### src/rtl/calc_sequencer_pkg.sv
// -----------------------------------------------------------------------------
// calc_pkg : shared types and constants for the calculator sequencer.
//   - state_e : sequencer FSM states (WAIT_A..ERROR, codes 0..4)
//   - op_e    : operator codes (ADD=0, SUB=1, MUL=2, DIV=3)
//   - W / RW  : operand / result widths, ITER : iterative unit cycle count
//   - mag / sext / apply_sign : two's-complement helper functions
// -----------------------------------------------------------------------------
package calc_pkg;

    localparam int W     = 8;
    localparam int RW    = 16;
    localparam int ITER  = 8;
    localparam int CNT_W = $clog2(ITER);

    typedef enum logic [2:0] {
        ST_WAIT_A = 3'd0,
        ST_WAIT_B = 3'd1,
        ST_EXEC   = 3'd2,
        ST_DONE   = 3'd3,
        ST_ERROR  = 3'd4
    } state_e;

    typedef enum logic [1:0] {
        OP_ADD = 2'd0,
        OP_SUB = 2'd1,
        OP_MUL = 2'd2,
        OP_DIV = 2'd3
    } op_e;

    // Unsigned magnitude of a two's-complement operand; -128 maps to 128.
    function automatic logic [W-1:0] mag(input logic [W-1:0] x);
        logic [W-1:0] m;
        if (x[W-1]) begin
            m = ~x + {{(W-1){1'b0}}, 1'b1};
        end else begin
            m = x;
        end
        return m;
    endfunction

    // Sign-extend an operand to result width.
    function automatic logic [RW-1:0] sext(input logic [W-1:0] x);
        return {{(RW-W){x[W-1]}}, x};
    endfunction

    // Re-apply a sign to an unsigned magnitude result.
    function automatic logic [RW-1:0] apply_sign(input logic neg, input logic [RW-1:0] m);
        logic [RW-1:0] r;
        if (neg) begin
            r = ~m + {{(RW-1){1'b0}}, 1'b1};
        end else begin
            r = m;
        end
        return r;
    endfunction

endpackage

### src/rtl/calc_sequencer_if.sv
// -----------------------------------------------------------------------------
// calc_sequencer_if : bus between the keypad input stage and the sequencer.
//   input-stage side : enter, operand, operand_ok, op
//   sequencer side   : result, done, error, busy, clr_entry, state
// modport master = input stage / environment, modport slave = calc_sequencer.
// -----------------------------------------------------------------------------
interface calc_sequencer_if;
    import calc_pkg::*;

    logic          enter;
    logic [W-1:0]  operand;
    logic          operand_ok;
    logic [1:0]    op;
    logic [RW-1:0] result;
    logic          done;
    logic          error;
    logic          busy;
    logic          clr_entry;
    logic [2:0]    state;

    modport master (
        output enter, operand, operand_ok, op,
        input  result, done, error, busy, clr_entry, state
    );

    modport slave (
        input  enter, operand, operand_ok, op,
        output result, done, error, busy, clr_entry, state
    );

endinterface

### src/rtl/calc_sequencer_muldiv.sv
// -----------------------------------------------------------------------------
// seq_muldiv : unsigned iterative shift-add multiplier (8 cycles) and, when
// the macro CALC_DIV_EN is defined, an unsigned restoring divider (8 cycles).
//   clk, reset : clock, synchronous active-high reset (aborts any operation)
//   start_i    : load operands and begin (mode_i: 0 = multiply, 1 = divide)
//   a_i, b_i   : magnitudes (multiplicand/multiplier or dividend/divisor)
//   busy_o     : iterating
//   done_o     : high in the final iteration cycle; prod_o/quot_o valid then
//   dbz_o      : divide started with a zero divisor (no iterations run)
//   prod_o     : 16-bit product, quot_o : 8-bit quotient (CALC_DIV_EN only)
// Results are presented combinationally in the last iteration so the caller
// can register them on the same edge that ends the iteration.
// -----------------------------------------------------------------------------
module seq_muldiv
    import calc_pkg::*;
(
    input  logic          clk,
    input  logic          reset,
    input  logic          start_i,
    input  logic          mode_i,
    input  logic [W-1:0]  a_i,
    input  logic [W-1:0]  b_i,
    output logic          busy_o,
    output logic          done_o,
    output logic          dbz_o,
    output logic [RW-1:0] prod_o
`ifdef CALC_DIV_EN
    ,
    output logic [W-1:0]  quot_o
`endif
);

    logic             busy_q, busy_d;
    logic [CNT_W-1:0] cnt_q, cnt_d;
    logic [RW-1:0]    acc_q, acc_d;   // product accumulator / remainder
    logic [W-1:0]     x_q, x_d;       // multiplier bits / dividend->quotient
    logic [RW-1:0]    y_q, y_d;       // shifted multiplicand / divisor
    logic             start_ok_s;
    logic             last_s;
    logic [RW-1:0]    mul_acc_s;

`ifdef CALC_DIV_EN
    logic             mode_q, mode_d;
    logic             dbz_q, dbz_d;
    logic [W:0]       rem_sh_s;
    logic [W+1:0]     trial_s;
    logic [W:0]       div_rem_s;
    logic [W-1:0]     div_quo_s;

    assign start_ok_s = start_i;
`else
    // Without the divider a divide request is never accepted.
    assign start_ok_s = start_i & ~mode_i;
`endif

    assign mul_acc_s = x_q[0] ? (acc_q + y_q) : acc_q;
    assign last_s    = busy_q & (cnt_q == CNT_W'(ITER - 1));

`ifdef CALC_DIV_EN
    // One restoring-division step: shift in the next dividend bit, try to subtract.
    always_comb begin
        rem_sh_s = {acc_q[W-1:0], x_q[W-1]};
        trial_s  = {1'b0, rem_sh_s} - {2'b00, y_q[W-1:0]};
        if (trial_s[W+1]) begin
            div_rem_s = rem_sh_s;
            div_quo_s = {x_q[W-2:0], 1'b0};
        end else begin
            div_rem_s = trial_s[W:0];
            div_quo_s = {x_q[W-2:0], 1'b1};
        end
    end
`endif

    // Next-state logic for the iteration registers.
    always_comb begin
        busy_d = busy_q;
        cnt_d  = cnt_q;
        acc_d  = acc_q;
        x_d    = x_q;
        y_d    = y_q;
`ifdef CALC_DIV_EN
        mode_d = mode_q;
        dbz_d  = dbz_q;
`endif
        if (start_ok_s) begin
            cnt_d = {CNT_W{1'b0}};
            acc_d = {RW{1'b0}};
`ifdef CALC_DIV_EN
            mode_d = mode_i;
            if (mode_i) begin
                x_d    = a_i;
                y_d    = {{(RW-W){1'b0}}, b_i};
                dbz_d  = (b_i == {W{1'b0}});
                busy_d = (b_i != {W{1'b0}});
            end else begin
                x_d    = b_i;
                y_d    = {{(RW-W){1'b0}}, a_i};
                dbz_d  = 1'b0;
                busy_d = 1'b1;
            end
`else
            x_d    = b_i;
            y_d    = {{(RW-W){1'b0}}, a_i};
            busy_d = 1'b1;
`endif
        end else if (busy_q) begin
            cnt_d  = cnt_q + {{(CNT_W-1){1'b0}}, 1'b1};
            busy_d = ~last_s;
`ifdef CALC_DIV_EN
            if (mode_q) begin
                acc_d = {{(RW-W-1){1'b0}}, div_rem_s};
                x_d   = div_quo_s;
                y_d   = y_q;
            end else begin
                acc_d = mul_acc_s;
                x_d   = {1'b0, x_q[W-1:1]};
                y_d   = {y_q[RW-2:0], 1'b0};
            end
`else
            acc_d = mul_acc_s;
            x_d   = {1'b0, x_q[W-1:1]};
            y_d   = {y_q[RW-2:0], 1'b0};
`endif
        end else begin
            busy_d = 1'b0;
        end
    end

    // Iteration registers.
    always_ff @(posedge clk) begin
        if (reset) begin
            busy_q <= 1'b0;
            cnt_q  <= {CNT_W{1'b0}};
            acc_q  <= {RW{1'b0}};
            x_q    <= {W{1'b0}};
            y_q    <= {RW{1'b0}};
`ifdef CALC_DIV_EN
            mode_q <= 1'b0;
            dbz_q  <= 1'b0;
`endif
        end else begin
            busy_q <= busy_d;
            cnt_q  <= cnt_d;
            acc_q  <= acc_d;
            x_q    <= x_d;
            y_q    <= y_d;
`ifdef CALC_DIV_EN
            mode_q <= mode_d;
            dbz_q  <= dbz_d;
`endif
        end
    end

    assign busy_o = busy_q;
    assign done_o = last_s;
    assign prod_o = mul_acc_s;
`ifdef CALC_DIV_EN
    assign dbz_o  = dbz_q;
    assign quot_o = div_quo_s;
`else
    assign dbz_o  = 1'b0;
`endif

endmodule

### src/rtl/calc_sequencer.sv
// -----------------------------------------------------------------------------
// calc_sequencer : captures operand A, then operand B plus operator, executes
// add / sub (1 cycle) or multiply (8 iterations); holds a signed 16-bit result.
// Optional macro CALC_DIV_EN adds signed division (op = 3); otherwise op = 3
// is reported as an error.
//   clk       : system clock
//   reset     : synchronous active-high reset
//   bus       : calc_sequencer_if.slave
//     enter (rising edge acts), operand, operand_ok, op  -> inputs
//     result, done, error, busy, clr_entry, state        -> registered outputs
// -----------------------------------------------------------------------------
module calc_sequencer
    import calc_pkg::*;
(
    input  logic            clk,
    input  logic            reset,
    calc_sequencer_if.slave bus
);

    state_e        state_q, state_d;
    logic          enter_q;
    logic [W-1:0]  a_q, a_d;
    logic [W-1:0]  b_q, b_d;
    op_e           op_q, op_d;
    logic          sign_q, sign_d;
    logic [RW-1:0] result_q, result_d;
    logic          done_q, done_d;
    logic          error_q, error_d;
    logic          busy_q, busy_d;
    logic          clr_q, clr_d;

    logic          edge_s;
    op_e           op_in_s;
    logic          md_kind_s;
    logic          md_start_s;
    logic          md_mode_s;
    logic [W-1:0]  md_a_s;
    logic [W-1:0]  md_b_s;
    logic          md_busy_s;
    logic          md_done_s;
    logic          md_dbz_s;
    logic [RW-1:0] md_prod_s;
`ifdef CALC_DIV_EN
    logic [W-1:0]  md_quot_s;
`endif

    // A held key produces a single edge because enter_q follows the level.
    assign edge_s  = bus.enter & ~enter_q;
    assign op_in_s = op_e'(bus.op);

`ifdef CALC_DIV_EN
    assign md_kind_s = (op_in_s == OP_MUL) || (op_in_s == OP_DIV);
`else
    assign md_kind_s = (op_in_s == OP_MUL);
`endif
    assign md_mode_s = (op_in_s == OP_DIV);
    // The iterative unit is loaded on the B-capture edge so its 8 cycles
    // coincide exactly with the 8 EXEC cycles.
    assign md_a_s    = mag(a_q);
    assign md_b_s    = mag(bus.operand);

    seq_muldiv u_muldiv (
        .clk     (clk),
        .reset   (reset),
        .start_i (md_start_s),
        .mode_i  (md_mode_s),
        .a_i     (md_a_s),
        .b_i     (md_b_s),
        .busy_o  (md_busy_s),
        .done_o  (md_done_s),
        .dbz_o   (md_dbz_s),
        .prod_o  (md_prod_s)
`ifdef CALC_DIV_EN
        ,
        .quot_o  (md_quot_s)
`endif
    );

    // FSM state register.
    always_ff @(posedge clk) begin
        if (reset) begin
            state_q <= ST_WAIT_A;
        end else begin
            state_q <= state_d;
        end
    end

    // FSM next-state logic; edges seen in EXEC are dropped.
    always_comb begin
        state_d = state_q;
        case (state_q)
            ST_WAIT_A: begin
                if (edge_s) begin
                    if (bus.operand_ok) begin
                        state_d = ST_WAIT_B;
                    end else begin
                        state_d = ST_ERROR;
                    end
                end else begin
                    state_d = ST_WAIT_A;
                end
            end
            ST_WAIT_B: begin
                if (edge_s) begin
                    if (bus.operand_ok) begin
                        state_d = ST_EXEC;
                    end else begin
                        state_d = ST_ERROR;
                    end
                end else begin
                    state_d = ST_WAIT_B;
                end
            end
            ST_EXEC: begin
                case (op_q)
                    OP_ADD, OP_SUB: state_d = ST_DONE;
                    OP_MUL: begin
                        // An idle unit while still in EXEC means the operation
                        // can never finish; report it instead of hanging.
                        if (md_done_s) begin
                            state_d = ST_DONE;
                        end else if (!md_busy_s || md_dbz_s) begin
                            state_d = ST_ERROR;
                        end else begin
                            state_d = ST_EXEC;
                        end
                    end
                    OP_DIV: begin
`ifdef CALC_DIV_EN
                        // Zero divisor leaves the unit idle with dbz set.
                        if (md_dbz_s) begin
                            state_d = ST_ERROR;
                        end else if (md_done_s) begin
                            state_d = ST_DONE;
                        end else if (!md_busy_s) begin
                            state_d = ST_ERROR;
                        end else begin
                            state_d = ST_EXEC;
                        end
`else
                        state_d = ST_ERROR;
`endif
                    end
                    default: state_d = ST_ERROR;
                endcase
            end
            ST_DONE, ST_ERROR: begin
                if (edge_s) begin
                    state_d = ST_WAIT_A;
                end else begin
                    state_d = state_q;
                end
            end
            default: state_d = ST_WAIT_A;
        endcase
    end

    // FSM output and datapath next-state logic.
    always_comb begin
        a_d        = a_q;
        b_d        = b_q;
        op_d       = op_q;
        sign_d     = sign_q;
        result_d   = result_q;
        clr_d      = 1'b0;
        md_start_s = 1'b0;
        case (state_q)
            ST_WAIT_A: begin
                if (edge_s && bus.operand_ok) begin
                    a_d   = bus.operand;
                    clr_d = 1'b1;
                end else begin
                    clr_d = 1'b0;
                end
            end
            ST_WAIT_B: begin
                if (edge_s && bus.operand_ok) begin
                    b_d        = bus.operand;
                    op_d       = op_in_s;
                    sign_d     = a_q[W-1] ^ bus.operand[W-1];
                    clr_d      = 1'b1;
                    md_start_s = md_kind_s;
                end else begin
                    clr_d = 1'b0;
                end
            end
            ST_EXEC: begin
                if (state_d == ST_DONE) begin
                    case (op_q)
                        OP_ADD:  result_d = sext(a_q) + sext(b_q);
                        OP_SUB:  result_d = sext(a_q) - sext(b_q);
                        OP_MUL:  result_d = apply_sign(sign_q, md_prod_s);
`ifdef CALC_DIV_EN
                        OP_DIV:  result_d = apply_sign(sign_q, {{(RW-W){1'b0}}, md_quot_s});
`else
                        OP_DIV:  result_d = result_q;
`endif
                        default: result_d = result_q;
                    endcase
                end else begin
                    result_d = result_q;
                end
            end
            ST_DONE, ST_ERROR: begin
                // Leaving a final state also clears the input-stage digits.
                if (edge_s) begin
                    clr_d = 1'b1;
                end else begin
                    clr_d = 1'b0;
                end
            end
            default: clr_d = 1'b0;
        endcase
        done_d  = (state_d == ST_DONE);
        error_d = (state_d == ST_ERROR);
        busy_d  = (state_d == ST_EXEC);
    end

    // Datapath and output registers.
    always_ff @(posedge clk) begin
        if (reset) begin
            enter_q  <= 1'b0;
            a_q      <= {W{1'b0}};
            b_q      <= {W{1'b0}};
            op_q     <= OP_ADD;
            sign_q   <= 1'b0;
            result_q <= {RW{1'b0}};
            done_q   <= 1'b0;
            error_q  <= 1'b0;
            busy_q   <= 1'b0;
            clr_q    <= 1'b0;
        end else begin
            enter_q  <= bus.enter;
            a_q      <= a_d;
            b_q      <= b_d;
            op_q     <= op_d;
            sign_q   <= sign_d;
            result_q <= result_d;
            done_q   <= done_d;
            error_q  <= error_d;
            busy_q   <= busy_d;
            clr_q    <= clr_d;
        end
    end

    assign bus.result    = result_q;
    assign bus.done      = done_q;
    assign bus.error     = error_q;
    assign bus.busy      = busy_q;
    assign bus.clr_entry = clr_q;
    assign bus.state     = state_q;

endmodule
### src/flat_wrapper.sv
// flat-port wrapper written by rule: the top's interface ports become plain ports
module calc_sequencer_flat import calc_pkg::*;
  (clk, reset, bus_enter, bus_operand, bus_operand_ok, bus_op, bus_result, bus_done, bus_error, bus_busy, bus_clr_entry, bus_state);
  calc_sequencer_if bus_i ();
  input  logic clk;
  input  logic reset;
  input wire logic [$bits(bus_i.enter)-1:0] bus_enter;
  input wire logic [$bits(bus_i.operand)-1:0] bus_operand;
  input wire logic [$bits(bus_i.operand_ok)-1:0] bus_operand_ok;
  input wire logic [$bits(bus_i.op)-1:0] bus_op;
  output wire logic [$bits(bus_i.result)-1:0] bus_result;
  output wire logic [$bits(bus_i.done)-1:0] bus_done;
  output wire logic [$bits(bus_i.error)-1:0] bus_error;
  output wire logic [$bits(bus_i.busy)-1:0] bus_busy;
  output wire logic [$bits(bus_i.clr_entry)-1:0] bus_clr_entry;
  output wire logic [$bits(bus_i.state)-1:0] bus_state;
  assign bus_i.enter = bus_enter;
  assign bus_i.operand = bus_operand;
  assign bus_i.operand_ok = bus_operand_ok;
  assign bus_i.op = bus_op;
  assign bus_result = bus_i.result;
  assign bus_done = bus_i.done;
  assign bus_error = bus_i.error;
  assign bus_busy = bus_i.busy;
  assign bus_clr_entry = bus_i.clr_entry;
  assign bus_state = bus_i.state;
  calc_sequencer u_core (.clk(clk), .reset(reset), .bus(bus_i));
endmodule
### config.mk
export PLATFORM = asap7
export DESIGN_NAME = calc_sequencer_flat
export DESIGN_NICKNAME = d
export VERILOG_FILES = /design/src/rtl/calc_sequencer_pkg.sv /design/src/rtl/calc_sequencer_if.sv /design/src/rtl/calc_sequencer_muldiv.sv /design/src/rtl/calc_sequencer.sv /design/src/flat_wrapper.sv
export SDC_FILE = /design/constraint.sdc
export NUM_CORES = 1
export LEC_CHECK = 0
export ABC_AREA = 1
export BUFFER_PORTS_ARGS = -buffer_cell BUFx2_ASAP7_75t_R
export CELL_PAD_IN_SITES_DETAIL_PLACEMENT = 2
export CELL_PAD_IN_SITES_GLOBAL_PLACEMENT = 2
export CORE_MARGIN = 1
export CORE_UTILIZATION = 37
export CORNER = TC
export DETAILED_ROUTE_END_ITERATION = 12
export MAX_ROUTING_LAYER = M5
export PLACE_DENSITY_LB_ADDON = 0.1
export RECOVER_POWER = 50
export SYNTH_ARGS = -nofsm -noshare
export SYNTH_HDL_FRONTEND = slang
export SYNTH_HIERARCHICAL = 1
export SYNTH_MINIMUM_KEEP_SIZE = 0
export SYNTH_SLANG_ARGS = --single-unit
### constraint.sdc
# times in ps, capacitances in fF
create_clock -name clk -period 390 [get_ports clk]
set_input_delay 39 -clock clk [delete_from_list [all_inputs] [get_ports clk]]
set_output_delay 39 -clock clk [all_outputs]
set_load 1 [all_outputs]
[Word-level counts from Yosys, hierarchy flattened]
Index checks and enable logic that the tools add are counted.
Word-level totals
  flip-flop bits (word level): 87
  output and inout port bits: 23
Cells by class
  add/subtract/negate cells: 7
  equal/unequal tests: 13
  muxes and demuxes: 25
  bitwise operators: 11
  reduce and logical (&&, ||, !) cells: 11
Operator list (count)
  $mux 8: 6
  $pmux 16 s3: 1
  $mux 16: 2
  $mux 3: 7
  $add 16x1->16 const B: 1
  $add 16x16->16: 1
  $add 8x1->8 const B: 2
  $not 16->16: 1
  $not 8->8: 2
  $eq 3x2->1 const B: 4
  $pmux 3 s4: 1
  $add 8x8->9: 1
  $eq 3x3->1 const B: 3
  $pmux 3 s3: 1
  $sub 8x8->9: 1
  $eq 2x2->1 const B: 4
  $reduce_or 2->1: 4
  $mux 1: 6
  $not 1->1: 4
  $reduce_and 2->1: 2
  $add 3x1->3 const B: 1
  $and 1x1->1: 3
  $eq 3x1->1 const B: 1
  $logic_not 3->1: 1
  7 further kinds: 7

[Longest topological paths before layout]
Gate-level depths: netlist (run 1).
  depth after elaboration: 7
  gate-level depth with buffers: 17
  mapped depth without buffers: 16

[By module]
Netlist (run 1), hierarchy kept.
Modules (own cells, without submodules)
  seq_muldiv: instances 1, cells an instance 449, area each 53.829 um^2, seq. area each 12.830 um^2
  calc_sequencer: instances 1, cells an instance 462, area each 51.424 um^2, seq. area each 12.247 um^2

[Least setup slack after synthesis (run 1)]
OpenSTA, ideal clock, no wires.
  path type: register -> register
  from: reg u_core.u_muldiv.y_q[1]
  to: reg u_core.result_q[11], in the netlist u_core/bus.result[11]
  setup time: 20.9 ps
  arrival: 422.9 ps
  setup slack: -53.8 ps
  cell stages (with the launch flop): 16
  path through: DFFHQNx1 > INVx1 > FAx1 > INVx1 > NAND3x1 > AOI21x1 > XOR2x2 > OA21x2 > INVx2 > NOR2x1 > NAND2x1 > NOR2x1 > AND2x2 > OA21x2 > OR3x1 > AOI21x1
Between the ends
  word-level cells in the longest chain between the ends: 6
RTL lines
  start, declared: line calc_sequencer_muldiv.sv:37  | logic [RW-1:0] y_q, y_d;
  start signal, assigned: line calc_sequencer_muldiv.sv:136  | y_q <= {RW{1'b0}};
  start signal, assigned: line calc_sequencer_muldiv.sv:146  | y_q <= y_d;
  $add 16x16->16: line calc_sequencer_muldiv.sv:56  | assign mul_acc_s = x_q[0] ? (acc_q + y_q) : acc_q;
  $mux 16: line calc_sequencer_muldiv.sv:56
  named net u_core.md_prod_s[4]: line calc_sequencer.sv:42  | logic [RW-1:0] md_prod_s;
  $not 16->16: line calc_sequencer_pkg.sv:50  | r = ~m + {{(RW-1){1'b0}}, 1'b1};
  $add 16x1->16: line calc_sequencer_pkg.sv:50
  $mux 16: line calc_sequencer_pkg.sv:49  | if (neg) begin
  $pmux 16 s3: line calc_sequencer.sv:189  | case (op_q)
  end signal, assigned: line calc_sequencer.sv:227  | result_q <= {RW{1'b0}};
  end signal, assigned: line calc_sequencer.sv:238  | result_q <= result_d;
  end, declared: line calc_sequencer.sv:26  | logic [RW-1:0] result_q, result_d;
The timed path passes the listed nets, and every way through them passes these cells.
A chain may end at the register's enable or synchronous reset.

[Worst setup path after layout (run 1)]
  from: reg u_core.u_muldiv.acc_q[0]
  to: reg u_core.result_q[10], in the netlist u_core/bus.result[10]
Between the ends
  word-level cells in the longest chain between the ends: 6
RTL lines
  start, declared: line calc_sequencer_muldiv.sv:35  | logic [RW-1:0] acc_q, acc_d;
  start signal, assigned: line calc_sequencer_muldiv.sv:134  | acc_q <= {RW{1'b0}};
  $add 16x16->16: line calc_sequencer_muldiv.sv:56
  $mux 16: line calc_sequencer_muldiv.sv:56
  named net u_core.md_prod_s[4]: line calc_sequencer.sv:42
  $not 16->16: line calc_sequencer_pkg.sv:50
  $add 16x1->16: line calc_sequencer_pkg.sv:50
  $mux 16: line calc_sequencer_pkg.sv:49
  $pmux 16 s3: line calc_sequencer.sv:189
The timed path passes the listed nets, and every way through them passes these cells.

==> results.cfg, run 1 <==
[setup_path]
worst_setup_path_endpoint = u_core/bus.result[10]
critPathKind = register to register
rr_worst_depth = 16
cp_top_family = simple AND/OR/NAND/NOR gates
cp-startpoint = u_core/u_muldiv/acc_q[0]
crit_path_start_kind = register
crit_buf_inv = 2
rr_endpoint = u_core/bus.result[10]
cpPeakStageDelay_ps = 61
required_ps = 444
r2r_start = u_core/u_muldiv/acc_q[0]
r2r_setup_slack_ps = -23
cp.depth = 16
slowest_stage = DFFHQNx1
end_kind = register
path_max_fanout = 3
worstPathArrival_ps = 467
crit_chain = NOR2x1 > FAx1 > INVx1 > NAND3x1 > AOI21x1 > XOR2x2 > OA21x2 > INVx3 > NOR2x1 > NAND2x1 > NOR2x1 > NAND2x1 > OAI21x1 > XOR2x2 > NAND2x1 > AOI21x1

[power]
power.density_nw_per_um2 = 4630
power_frac_seq = 0.500
leakage_nw = 128
power_frac_clock = 0.336
internal_power_mw = 0.384
switching_share = 0.297
pwr-share-comb = 0.164
p_total_mw = 0.546
netSwitchingPower_mw = 0.162
ir_worst_vdd_v = 0.00181

[synth]
ys_ff_latch = 86
synthDistinctLibCells = 42
yosysSeqAreaShare = 0.238
yosysMostFrequentCell = INVx1
synth_top_area_frac = 0.238
yosys-top-cells-count = INVx1 (124), NOR2x1 (107), DFFHQNx1 (86), NAND2x1 (75), AOI21x1 (74)
yosys_warnings = 34
synth_largest_area_cell = DFFHQNx1
syn-instance-count = 911
synth_ff_type = DFFHQNx1
yosys-top-cells-area = DFFHQNx1 (24%), NOR2x1 (8.9%), AOI21x1 (8.2%)
synth.cell_area_um2 = 105
synthArstFlopShare = 0
syn_nets = 928
avgSynthCellArea_um2 = 0.116

[route]
drtIter0Drc = 94
wl_m3_um = 1420
drt_wl_total_um = 2530
wl_per_cell_um = 2.20
drc_errors = 0
firstDrtPassIters = 3
avgViaCountPerCell = 6.56
m4_length_um = 52
route.antenna.remaining_nets = 0
drt-m2-wl_um = 1020
vias = 7517

[clock_tree]
cts_made_buffers = 9
cts.sinks = 86
cts_root_buffer = BUFx4
clock_path_buffers = 2
path_clk_slew_ps = 32
clk_latency_ps = 69
tritoncts = built
ctsHtreeMaxLevel = 3

[global_routing]
grt_first_pass_wirelength_um = 4000
grt-busiest-layer = M3
grt_max_degree = 36
use_m2 = 0.180
grt_pass1_vias = 7807
grt.total_usage = 0.114
grt.m4_usage = 0.0124
gr-usage-m3 = 0.211
overflow = 0

[place]
placed_cells = 1109
dp_slack_ps = -37.4
place_hpwl_um = 2060
portBuffers = 36
gp_congestion = 0.596
dpl_cell_area_um2 = 114

[timing]
hold_violations = 0
skew_ps = 5.81
period_needed_ps = 413
timing.fmax_mhz = 2420
worst_pin_slew_ps = 184
finalCritPeriodShare = 1.06
finalWorstSetupSlack_ps = -23.3
drv_slew = 0
rsz0062_at_grt = true
max-slew-margin-rel = 0.426
setup_violations = 9
holdWs_ps = 5.47

[die]
dieArea_um2 = 356
chipHeight_um = 18.9
initial_core_util = 0.374
core_area_um2 = 281
num_rows = 62
pin_count = 37
die-width_um = 18.9

[status]
status = finished, violations left
failed_checks = setup timing

[job]
maxCapViolations = 0

[layout]
fillCellCount = 1858
n_antenna_cell = 0
nets = 1034
final_area_um2 = 118
fin_cells = 1146
synthToLayoutAreaGrowth_pct = 12.1
drive_gt1_frac = 0.363

[worst_hold_path]
hp-class = primary input to register
final cells by class:
type                    instances  area (µm²)  share of cell area
tie cells                       1      0.0437            0.000371
clock buffers                  11        1.43              0.0121
multi-input cells             630        67.9               0.575
clock inverters                 5       0.685             0.00581
inverters                     134        6.11              0.0518
repair buffers                155        13.2               0.112
flip-flops and latches         86        25.1               0.213
well taps                     124        3.62              0.0306
routing by layer:
| layer | share of wire | vias up |
|---|---|---|
| M1 | - | 3106 |
| M2 | 0.40 | 4235 |
| M3 | 0.56 | 136 |
| M4 | 0.021 | 40 |
| M5 | 0.013 | 0 |
| M6 | 0 | 0 |
| M7 | 0 | - |
per-stage QoR:
stage | TNS, ps | util
2_1_floorplan | -271 | -
3_3_place_gp | -203 | 0.405
3_5_place_dp | -285 | 0.405
4_1_cts | -210 | 0.419
5_1_grt | -359 | 0.420
6_report | -154 | 0.420
flip-flops by register name (all words and copies together) (netlist names):
register and flops:
u_core/bus.result 16, u_core/u_muldiv/acc_q 16, u_core/u_muldiv/y_q 16, u_core/a_q 8, u_core/b_q 8, u_core/u_muldiv/x_q 8, u_core/u_muldiv/cnt_q 3, u_core/bus.state 2
u_core/op_q 2, u_core/bus.busy 1, u_core/bus.clr_entry 1, u_core/bus.done 1, u_core/bus.error 1, u_core/enter_q 1, u_core/sign_q 1, u_core/u_muldiv/busy_o 1
repair_timing:
item                                    in CTS  in global routing
endpoints found under the setup margin      10                 25
hold buffers                                 9                  0
setup buffers                                8                  6
resized for setup                            4                  4
pin swaps                                   17                 16
hold endpoints to repair                     9                  0
worst register-to-register path, delay by kind of cell, from the launching register on:
family | cells | stage delay, ps
adder cells (fa/ha/maj) | 1 | 39
flip-flops | 1 | 60
AND/OR/NAND/NOR | 7 | 123
XOR/XNOR | 2 | 72
buffers and inverters | 2 | 32
AO/OA/AOI/OAI | 4 | 75
worst min path at each step:
| stage | slack, ps | to | start | cells after the start |
|---|---|---|---|---|
| after floorplan | 46 | u_core/enter_q | bus_enter | 1 |
| after global placement | 66 | u_core/enter_q | bus_enter | 2 |
| after detailed placement | 66 | u_core/enter_q | bus_enter | 2 |
| after CTS | 3 | u_core/enter_q | bus_enter | 3 |
| after global routing | 1 | u_core/enter_q | bus_enter | 3 |
| final | 5 | u_core/enter_q | bus_enter | 3 |
power by group through the flow:
stage	registers, mW	clock network [mW]	logic [mW]
CTS	0.273	0.188	0.0906
finish	0.273	0.184	0.0895
global placement	0.285	0	0.0872
detailed placement	0.285	0	0.0887
floorplan	0.281	0	0.0782
global route	0.273	0.194	0.0943
placed cells by master, fill, tap and decap left out, drive strengths merged:
cell | synthesis | routed
AOI211 | 1 | 1
AO32 | 2 | 2
NAND3 | 7 | 7
XNOR2 | 16 | 16
OR2 | 6 | 6
MAJ | 4 | 4
XOR2 | 47 | 47
NOR2 | 113 | 113
INV | 134 | 138
DFFHQN | 86 | 86
FA | 3 | 3
OA21 | 50 | 50
AO21 | 70 | 70
AOI221 | 1 | 1
AOI22 | 1 | 1
TIELO | 1 | 1
CKINVDC | 0 | 1
NOR3 | 3 | 3
AO221 | 1 | 1
OAI21 | 59 | 59
AND3 | 29 | 29
AND2 | 30 | 30
OAI22 | 2 | 2
AND4 | 1 | 1
BUF | 60 | 166
AOI21 | 74 | 74
OA211 | 20 | 20
OR3 | 6 | 6
NAND2 | 84 | 84
cells by family (layout without fill, tap and decap cells):
group,after synthesis,count (layout),share of synthesized area
compound gates,281,281,0.288
fa+ha+maj,7,7,0.0109
flops,86,86,0.238
xor+xnor,63,63,0.0966
other cells,1,1,0.000416
simple gates,279,279,0.249
buf+inv,194,305,0.118
No activity file was read; power rests on OpenSTA's default activity.
==> inputs of run 2 (changes only) <==
CELL_PAD_IN_SITES_DETAIL_PLACEMENT = unset   (was 2)
CELL_PAD_IN_SITES_GLOBAL_PLACEMENT = unset   (was 2)
CORE_UTILIZATION = 57   (was 37)
PLACE_DENSITY = 0.8   (was unset)
PLACE_DENSITY_LB_ADDON = unset   (was 0.1)
==> run 2 against run 1 <==
Compared with the run above:
- the flow still finishes with violations (setup timing)
- die area fell by 32%
- total power fell by 5.2%
- setup slack improved by 12 ps
- critical endpoint is now u_core/bus.result[11]
- sequential share of layout area rose by 0.47 points
- clock skew fell by 1.1 ps
- critical path depth fell by 1
- critical path type unchanged
- clock-buffer cell count did not move
- hold slack improved by 1.9 ps
- flip-flop and latch count did not move
- final cell count fell by 3.2%
- fmax rose by 3.0%
- via count fell by 1.2%
==> results.cfg, run 2 (synthesized netlist as in run 1, its figures left out) <==
[timing]
rsz0062_at_grt = true
worst_pin_slew_ps = 186
period_needed_ps = 401
max-slew-margin-rel = 0.420
drv_slew = 0
hold_violations = 0
finalCritPeriodShare = 1.03
skew_ps = 4.72
finalWorstSetupSlack_ps = -11.1
timing.fmax_mhz = 2490
setup_violations = 7

[status]
status = finished, violations left
failed_checks = setup timing

[global_routing]
overflow = 0
grt_pass1_vias = 6953
grt.total_usage = 0.127
grt_max_degree = 37
grt_first_pass_wirelength_um = 3150

[route]
avgViaCountPerCell = 6.69
drc_errors = 0
wl_per_cell_um = 1.71
vias = 7424
drtIter0Drc = 146
route.antenna.remaining_nets = 0
firstDrtPassIters = 4
drt_wl_total_um = 1890

[clock_tree]
tritoncts = built
ctsHtreeMaxLevel = 3
cts_root_buffer = BUFx4
cts.sinks = 86
path_clk_slew_ps = 27
cts_made_buffers = 9
clk_latency_ps = 67
clock_path_buffers = 2

[die]
core_area_um2 = 183
chipHeight_um = 15.6
num_rows = 50
initial_core_util = 0.575
pin_count = 37
die-width_um = 15.6
dieArea_um2 = 243

[layout]
mostFrequentLayoutCell = INVx1
n_antenna_cell = 0
fin_util = 0.631
fin_cells = 1109
synthToLayoutAreaGrowth_pct = 9.74
fillCellCount = 989
layout_common_cells = INVx1 (122), NOR2x1 (107), BUFx3 (96)
nets = 1022
multi_input_comb_area_um2 = 67.8
regArea_um2 = 25.1
drive_gt1_frac = 0.353

[place]
place_hpwl_um = 1510
gp_congestion = 0.649
portBuffers = 36
placed_cells = 1076

[setup_path]
worstPathArrival_ps = 455
rr_endpoint = u_core/bus.result[11]
required_ps = 444
r2r_setup_slack_ps = -11
rr_worst_depth = 15
r2r_start = u_core/u_muldiv/acc_q[5]
critPathKind = register to register
end_kind = register
path_max_fanout = 5
crit_path_start_kind = register

[power]
power_frac_clock = 0.306
power.density_nw_per_um2 = 4480
switching_share = 0.288
leakage_nw = 125
internal_power_mw = 0.369
pwr-share-comb = 0.166
ir_worst_vdd_v = 0.00171
power_frac_seq = 0.528
netSwitchingPower_mw = 0.149

[worst_hold_path]
min_from = bus_op[1]
whs_endpoint = u_core/op_q[1]
hold_depth = 3
hp-class = primary input to register

[job]
maxCapViolations = 0
run 2: cell types whose count changed in the layout (fill, tap and decap cells not counted), moves of 2 or more:
cell | previous run | this run
BUFx6f | 5 | 2
BUFx3 | 102 | 96
BUFx2 | 48 | 45
INVx1 | 120 | 122
INVx2 | 12 | 10
run 2: cell type report:
cell class | instances | area share
clock buffers | 11 | 0.0107
clock inverters | 4 | 0.00316
inverters | 134 | 0.0526
multi-input cells | 630 | 0.587
flip-flops and latches | 86 | 0.217
well taps | 100 | 0.0252
tie cells | 1 | 0.000379
repair buffers | 143 | 0.104
run 2: repair_timing:
item                                    CTS  global route
gates resized for setup                   1             1
pin swaps                                16            21
setup buffers                             9             2
endpoints found under the hold margin     8             0
hold buffers                              8             0
endpoints found under the setup margin   10            12
run 2: worst max-delay path: stages, from the launching register on:
cell and delay (ps):
DFFHQNx1 73, BUFx3 27, XNOR2x2 36, NOR2x1 15, NAND2x1 12, NOR2x1 15, NOR2x1 13, XOR2x2 35
AOI21x1 13, INVx1 17, NOR2x1 20, AND3x1 21, AND2x4 24, OA21x2 24, OR3x1 30, AOI21x1 12
run 2: power by group through the flow:
stage	Sequential (mW)	Combinational [mW]	Clock, mW
CTS	0.274	0.0862	0.160
floorplan	0.281	0.0782	0
global route	0.274	0.0900	0.167
finish	0.273	0.0861	0.158
detailed placement	0.285	0.0847	0
global placement	0.285	0.0841	0
run 2: worst max path at each step:
stage                             startpoint                    end  slack [ps]  cells after the start
floorplan             u_core/u_muldiv/y_q[1]  u_core/bus.result[10]         -42                     16
global placement    u_core/u_muldiv/acc_q[0]  u_core/bus.result[11]         -18                     15
detailed placement  u_core/u_muldiv/acc_q[0]  u_core/bus.result[10]         -23                     16
CTS                 u_core/u_muldiv/acc_q[0]  u_core/bus.result[10]         -13                     16
global route        u_core/u_muldiv/acc_q[1]  u_core/bus.result[13]         -27                     17
finish              u_core/u_muldiv/acc_q[5]  u_core/bus.result[11]         -11                     15
run 2: stage by stage:
step / hold slack, ps / power, mW / TNS [ps] / worst slack, ps / cell area, µm²
floorplan: 46.0 / 0.359 / -271 / -41.9 / 105
global placement: 65.5 / 0.369 / -119 / -17.8 / 112
detailed placement: 65.8 / 0.370 / -164 / -23.4 / 112
CTS: 5.35 / 0.520 / -60.0 / -13.0 / 115
global route: 4.21 / 0.531 / -234 / -27.4 / 116
finish: 7.34 / 0.518 / -50.8 / -11.1 / 116
run 2: layer usage:
metal | track usage | vias to the layer above | wire length (µm)
M7 | - | - | 0
M6 | - | 0 | 0
M5 | 0.0181 | 0 | 35
M4 | 0.0217 | 42 | 130
M3 | 0.209 | 296 | 979
M2 | 0.224 | 4006 | 745
M1 | - | 3080 | -
==> inputs of run 3 (changes only) <==
ABC_AREA = unset   (was 1)
CTS_BUF_LIST = BUFx8_ASAP7_75t_R   (was unset)
PLACE_DENSITY = 0.91   (was 0.8)
==> run 3 against run 2 <==
Compared with the run above:
- fmax down 20%
- synthesized area down 3.7%
- the flow still finishes with violations (setup timing)
- clock skew down 0.77 ps
- clock-buffer cell count down 2
- critical path depth unchanged
- hold slack worse by 4.7 ps
==> results.cfg, run 3 <==
[place]
dp_slack_ps = -106
place_hpwl_um = 1470
dpl_cell_area_um2 = 111
placed_cells = 990
gp_congestion = 0.646
portBuffers = 36

[synth]
yosys_warnings = 34
syn_nets = 828
synthArstFlopShare = 0
synthDistinctLibCells = 49
syn-instance-count = 811
synth_ff_type = DFFHQNx1
avgSynthCellArea_um2 = 0.125
ys_ff_latch = 86
yosys-top-cells-count = DFFHQNx1 (86), NAND2x1 (85), INVx1 (71), OA211x2 (57), XNOR2x2 (56)
synth_largest_area_cell = DFFHQNx1
yosys-top-cells-area = DFFHQNx1 (25%), XNOR2x2 (8.9%), NAND2x1 (7.3%)
yosysMostFrequentCell = DFFHQNx1
synth.cell_area_um2 = 101
yosysSeqAreaShare = 0.247
synth_top_area_frac = 0.247

[route]
drc_errors = 0
avgViaCountPerCell = 7.37
wl_m3_um = 992
route.antenna.remaining_nets = 0
highest_layer = M5
firstDrtPassIters = 4
drt_wl_total_um = 1930
m4_length_um = 188
wl_per_cell_um = 1.91
drtIter0Drc = 187
vias = 7448
drt-m2-wl_um = 703

[timing]
drv_slew = 0
timing.fmax_mhz = 2000
finalCritPeriodShare = 1.28
finalWorstSetupSlack_ps = -111
max-slew-margin-rel = 0.498
setup_violations = 13
period_needed_ps = 501
worst_pin_slew_ps = 161
skew_ps = 3.95
rsz0062_at_grt = true
hold_violations = 0

[layout]
layout_common_cells = BUFx3 (107), DFFHQNx1 (86), NAND2x1 (85)
nets = 925
synthToLayoutAreaGrowth_pct = 12.2
fin_cells = 1011
n_antenna_cell = 0
fillCellCount = 825
final_area_um2 = 114
mostFrequentLayoutCell = BUFx3
drive_gt1_frac = 0.470

[status]
failed_checks = setup timing
status = finished, violations left

[clock_tree]
cts.sinks = 86
cts_made_buffers = 9
cts_root_buffer = BUFx8
tritoncts = built
clock_path_buffers = 2
ctsHtreeMaxLevel = 3
clk_latency_ps = 56
path_clk_slew_ps = 20

[worst_hold_path]
hp-class = primary input to register

[setup_path]
worstPathArrival_ps = 551
crit_path_start_kind = register
cpPeakStageDelay_ps = 59
crit_chain = NOR2x1 > FAx1 > MAJx2 > OA211x2 > OR4x1 > AND2x2 > XNOR2x1 > NOR2x1 > XNOR2x2 > OR3x1 > NOR2x1 > AO31x2 > XNOR2x2 > AO221x1 > OA211x2
slowest_stage = DFFHQNx1
required_ps = 440
critPathKind = register to register
path_max_fanout = 4
end_kind = register
crit_top_cell = NOR2x1

[die]
num_rows = 49
core_area_um2 = 176
chipHeight_um = 15.3
die-width_um = 15.3
pin_count = 37
dieArea_um2 = 235
initial_core_util = 0.577

[global_routing]
grt_max_degree = 38
overflow = 0
grt.total_usage = 0.135
grt_first_pass_wirelength_um = 3170
grt_pass1_vias = 6748

[power]
power.density_nw_per_um2 = 4950
ir_worst_vdd_v = 0.00199
leakage_nw = 127

[job]
maxCapViolations = 0
## run 3: cell types whose count changed after synthesis, sizes merged, moves of 20 or more
cell and delta:
OAI21 -42, NOR2 -65, XNOR2 +43, OA21 -30
AO21 -32, XOR2 -20, OA211 +37, OR3 +25
AOI21 -40, INV -61
## run 3: cell families after synthesis
family / Yosys count / share of synthesized area
AO/OA/AOI/OAI: 214 / 0.262
XOR/XNOR: 86 / 0.137
adder cells (fa/ha/maj): 16 / 0.0229
buffers and inverters: 135 / 0.0857
flip-flops: 86 / 0.247
other: 1 / 0.000432
AND/OR/NAND/NOR: 273 / 0.245
## run 3: final timing paths
kind         depth (start not counted)              startpoint  slack [ps]                    end
max                                 15  u_core/u_muldiv/y_q[0]        -111  u_core/bus.result[15]
min                                  2               bus_enter           3         u_core/enter_q
max reg2reg                         15  u_core/u_muldiv/y_q[0]        -111  u_core/bus.result[15]
min reg2reg                          1    u_core/bus.result[6]          63   u_core/bus.result[6]
## run 3: critical path, delay by kind of cell, from the launching register on
family	cells	cell delay, ps
xor gates and xnor gates	3	98
AOI/OAI and AO/OA	4	121
and+or+nand+nor	6	152
DFF	1	59
adders and majority gates	2	65
## run 3: area by class of cell
type	instances	area, µm²	area share
repair buffers	148	12.6	0.111
inverters	73	3.27	0.0287
flip-flops and latches	86	25.1	0.221
clock inverters	7	0.700	0.00616
clock buffers	9	1.57	0.0138
well taps	98	2.86	0.0251
tie cells	1	0.0437	0.000385
multi-input cells	589	67.6	0.595
## run 3: routing by layer
| metal | global-route usage | vias up |
|---|---|---|
| M7 | - | - |
| M6 | - | 0 |
| M5 | 0.0269 | 0 |
| M4 | 0.0140 | 40 |
| M3 | 0.223 | 441 |
| M2 | 0.237 | 4027 |
| M1 | - | 2940 |
## run 3: what timing repair did
action | CTS | global route
setup buffers | 5 | 4
endpoints found under the hold margin | 0 | 0
hold buffers | 0 | 0
pin swaps | 19 | 14
endpoints found under the setup margin | 13 | 13
resized for setup | 3 | 3
## run 3: metrics by stage
step	utilization	TNS, ps	hold slack (ps)	total power, mW
global route	0.647	-1087	0.732	0.574
global placement	0.631	-786	61.5	0.373
finish	0.647	-951	2.59	0.562
detailed placement	0.631	-877	62.7	0.375
floorplan	-	-817	45.0	0.362
CTS	0.646	-890	0.796	0.562
## run 3: power breakdown
| group | total (mW) | switching (mW) | internal (mW) | leakage, nW |
|---|---|---|---|---|
| clock network | 0.197 | 0.108 | 0.0894 | 3.02 |
| logic | 0.0905 | 0.0467 | 0.0437 | 105 |
| registers | 0.275 | 0.00644 | 0.268 | 18.9 |
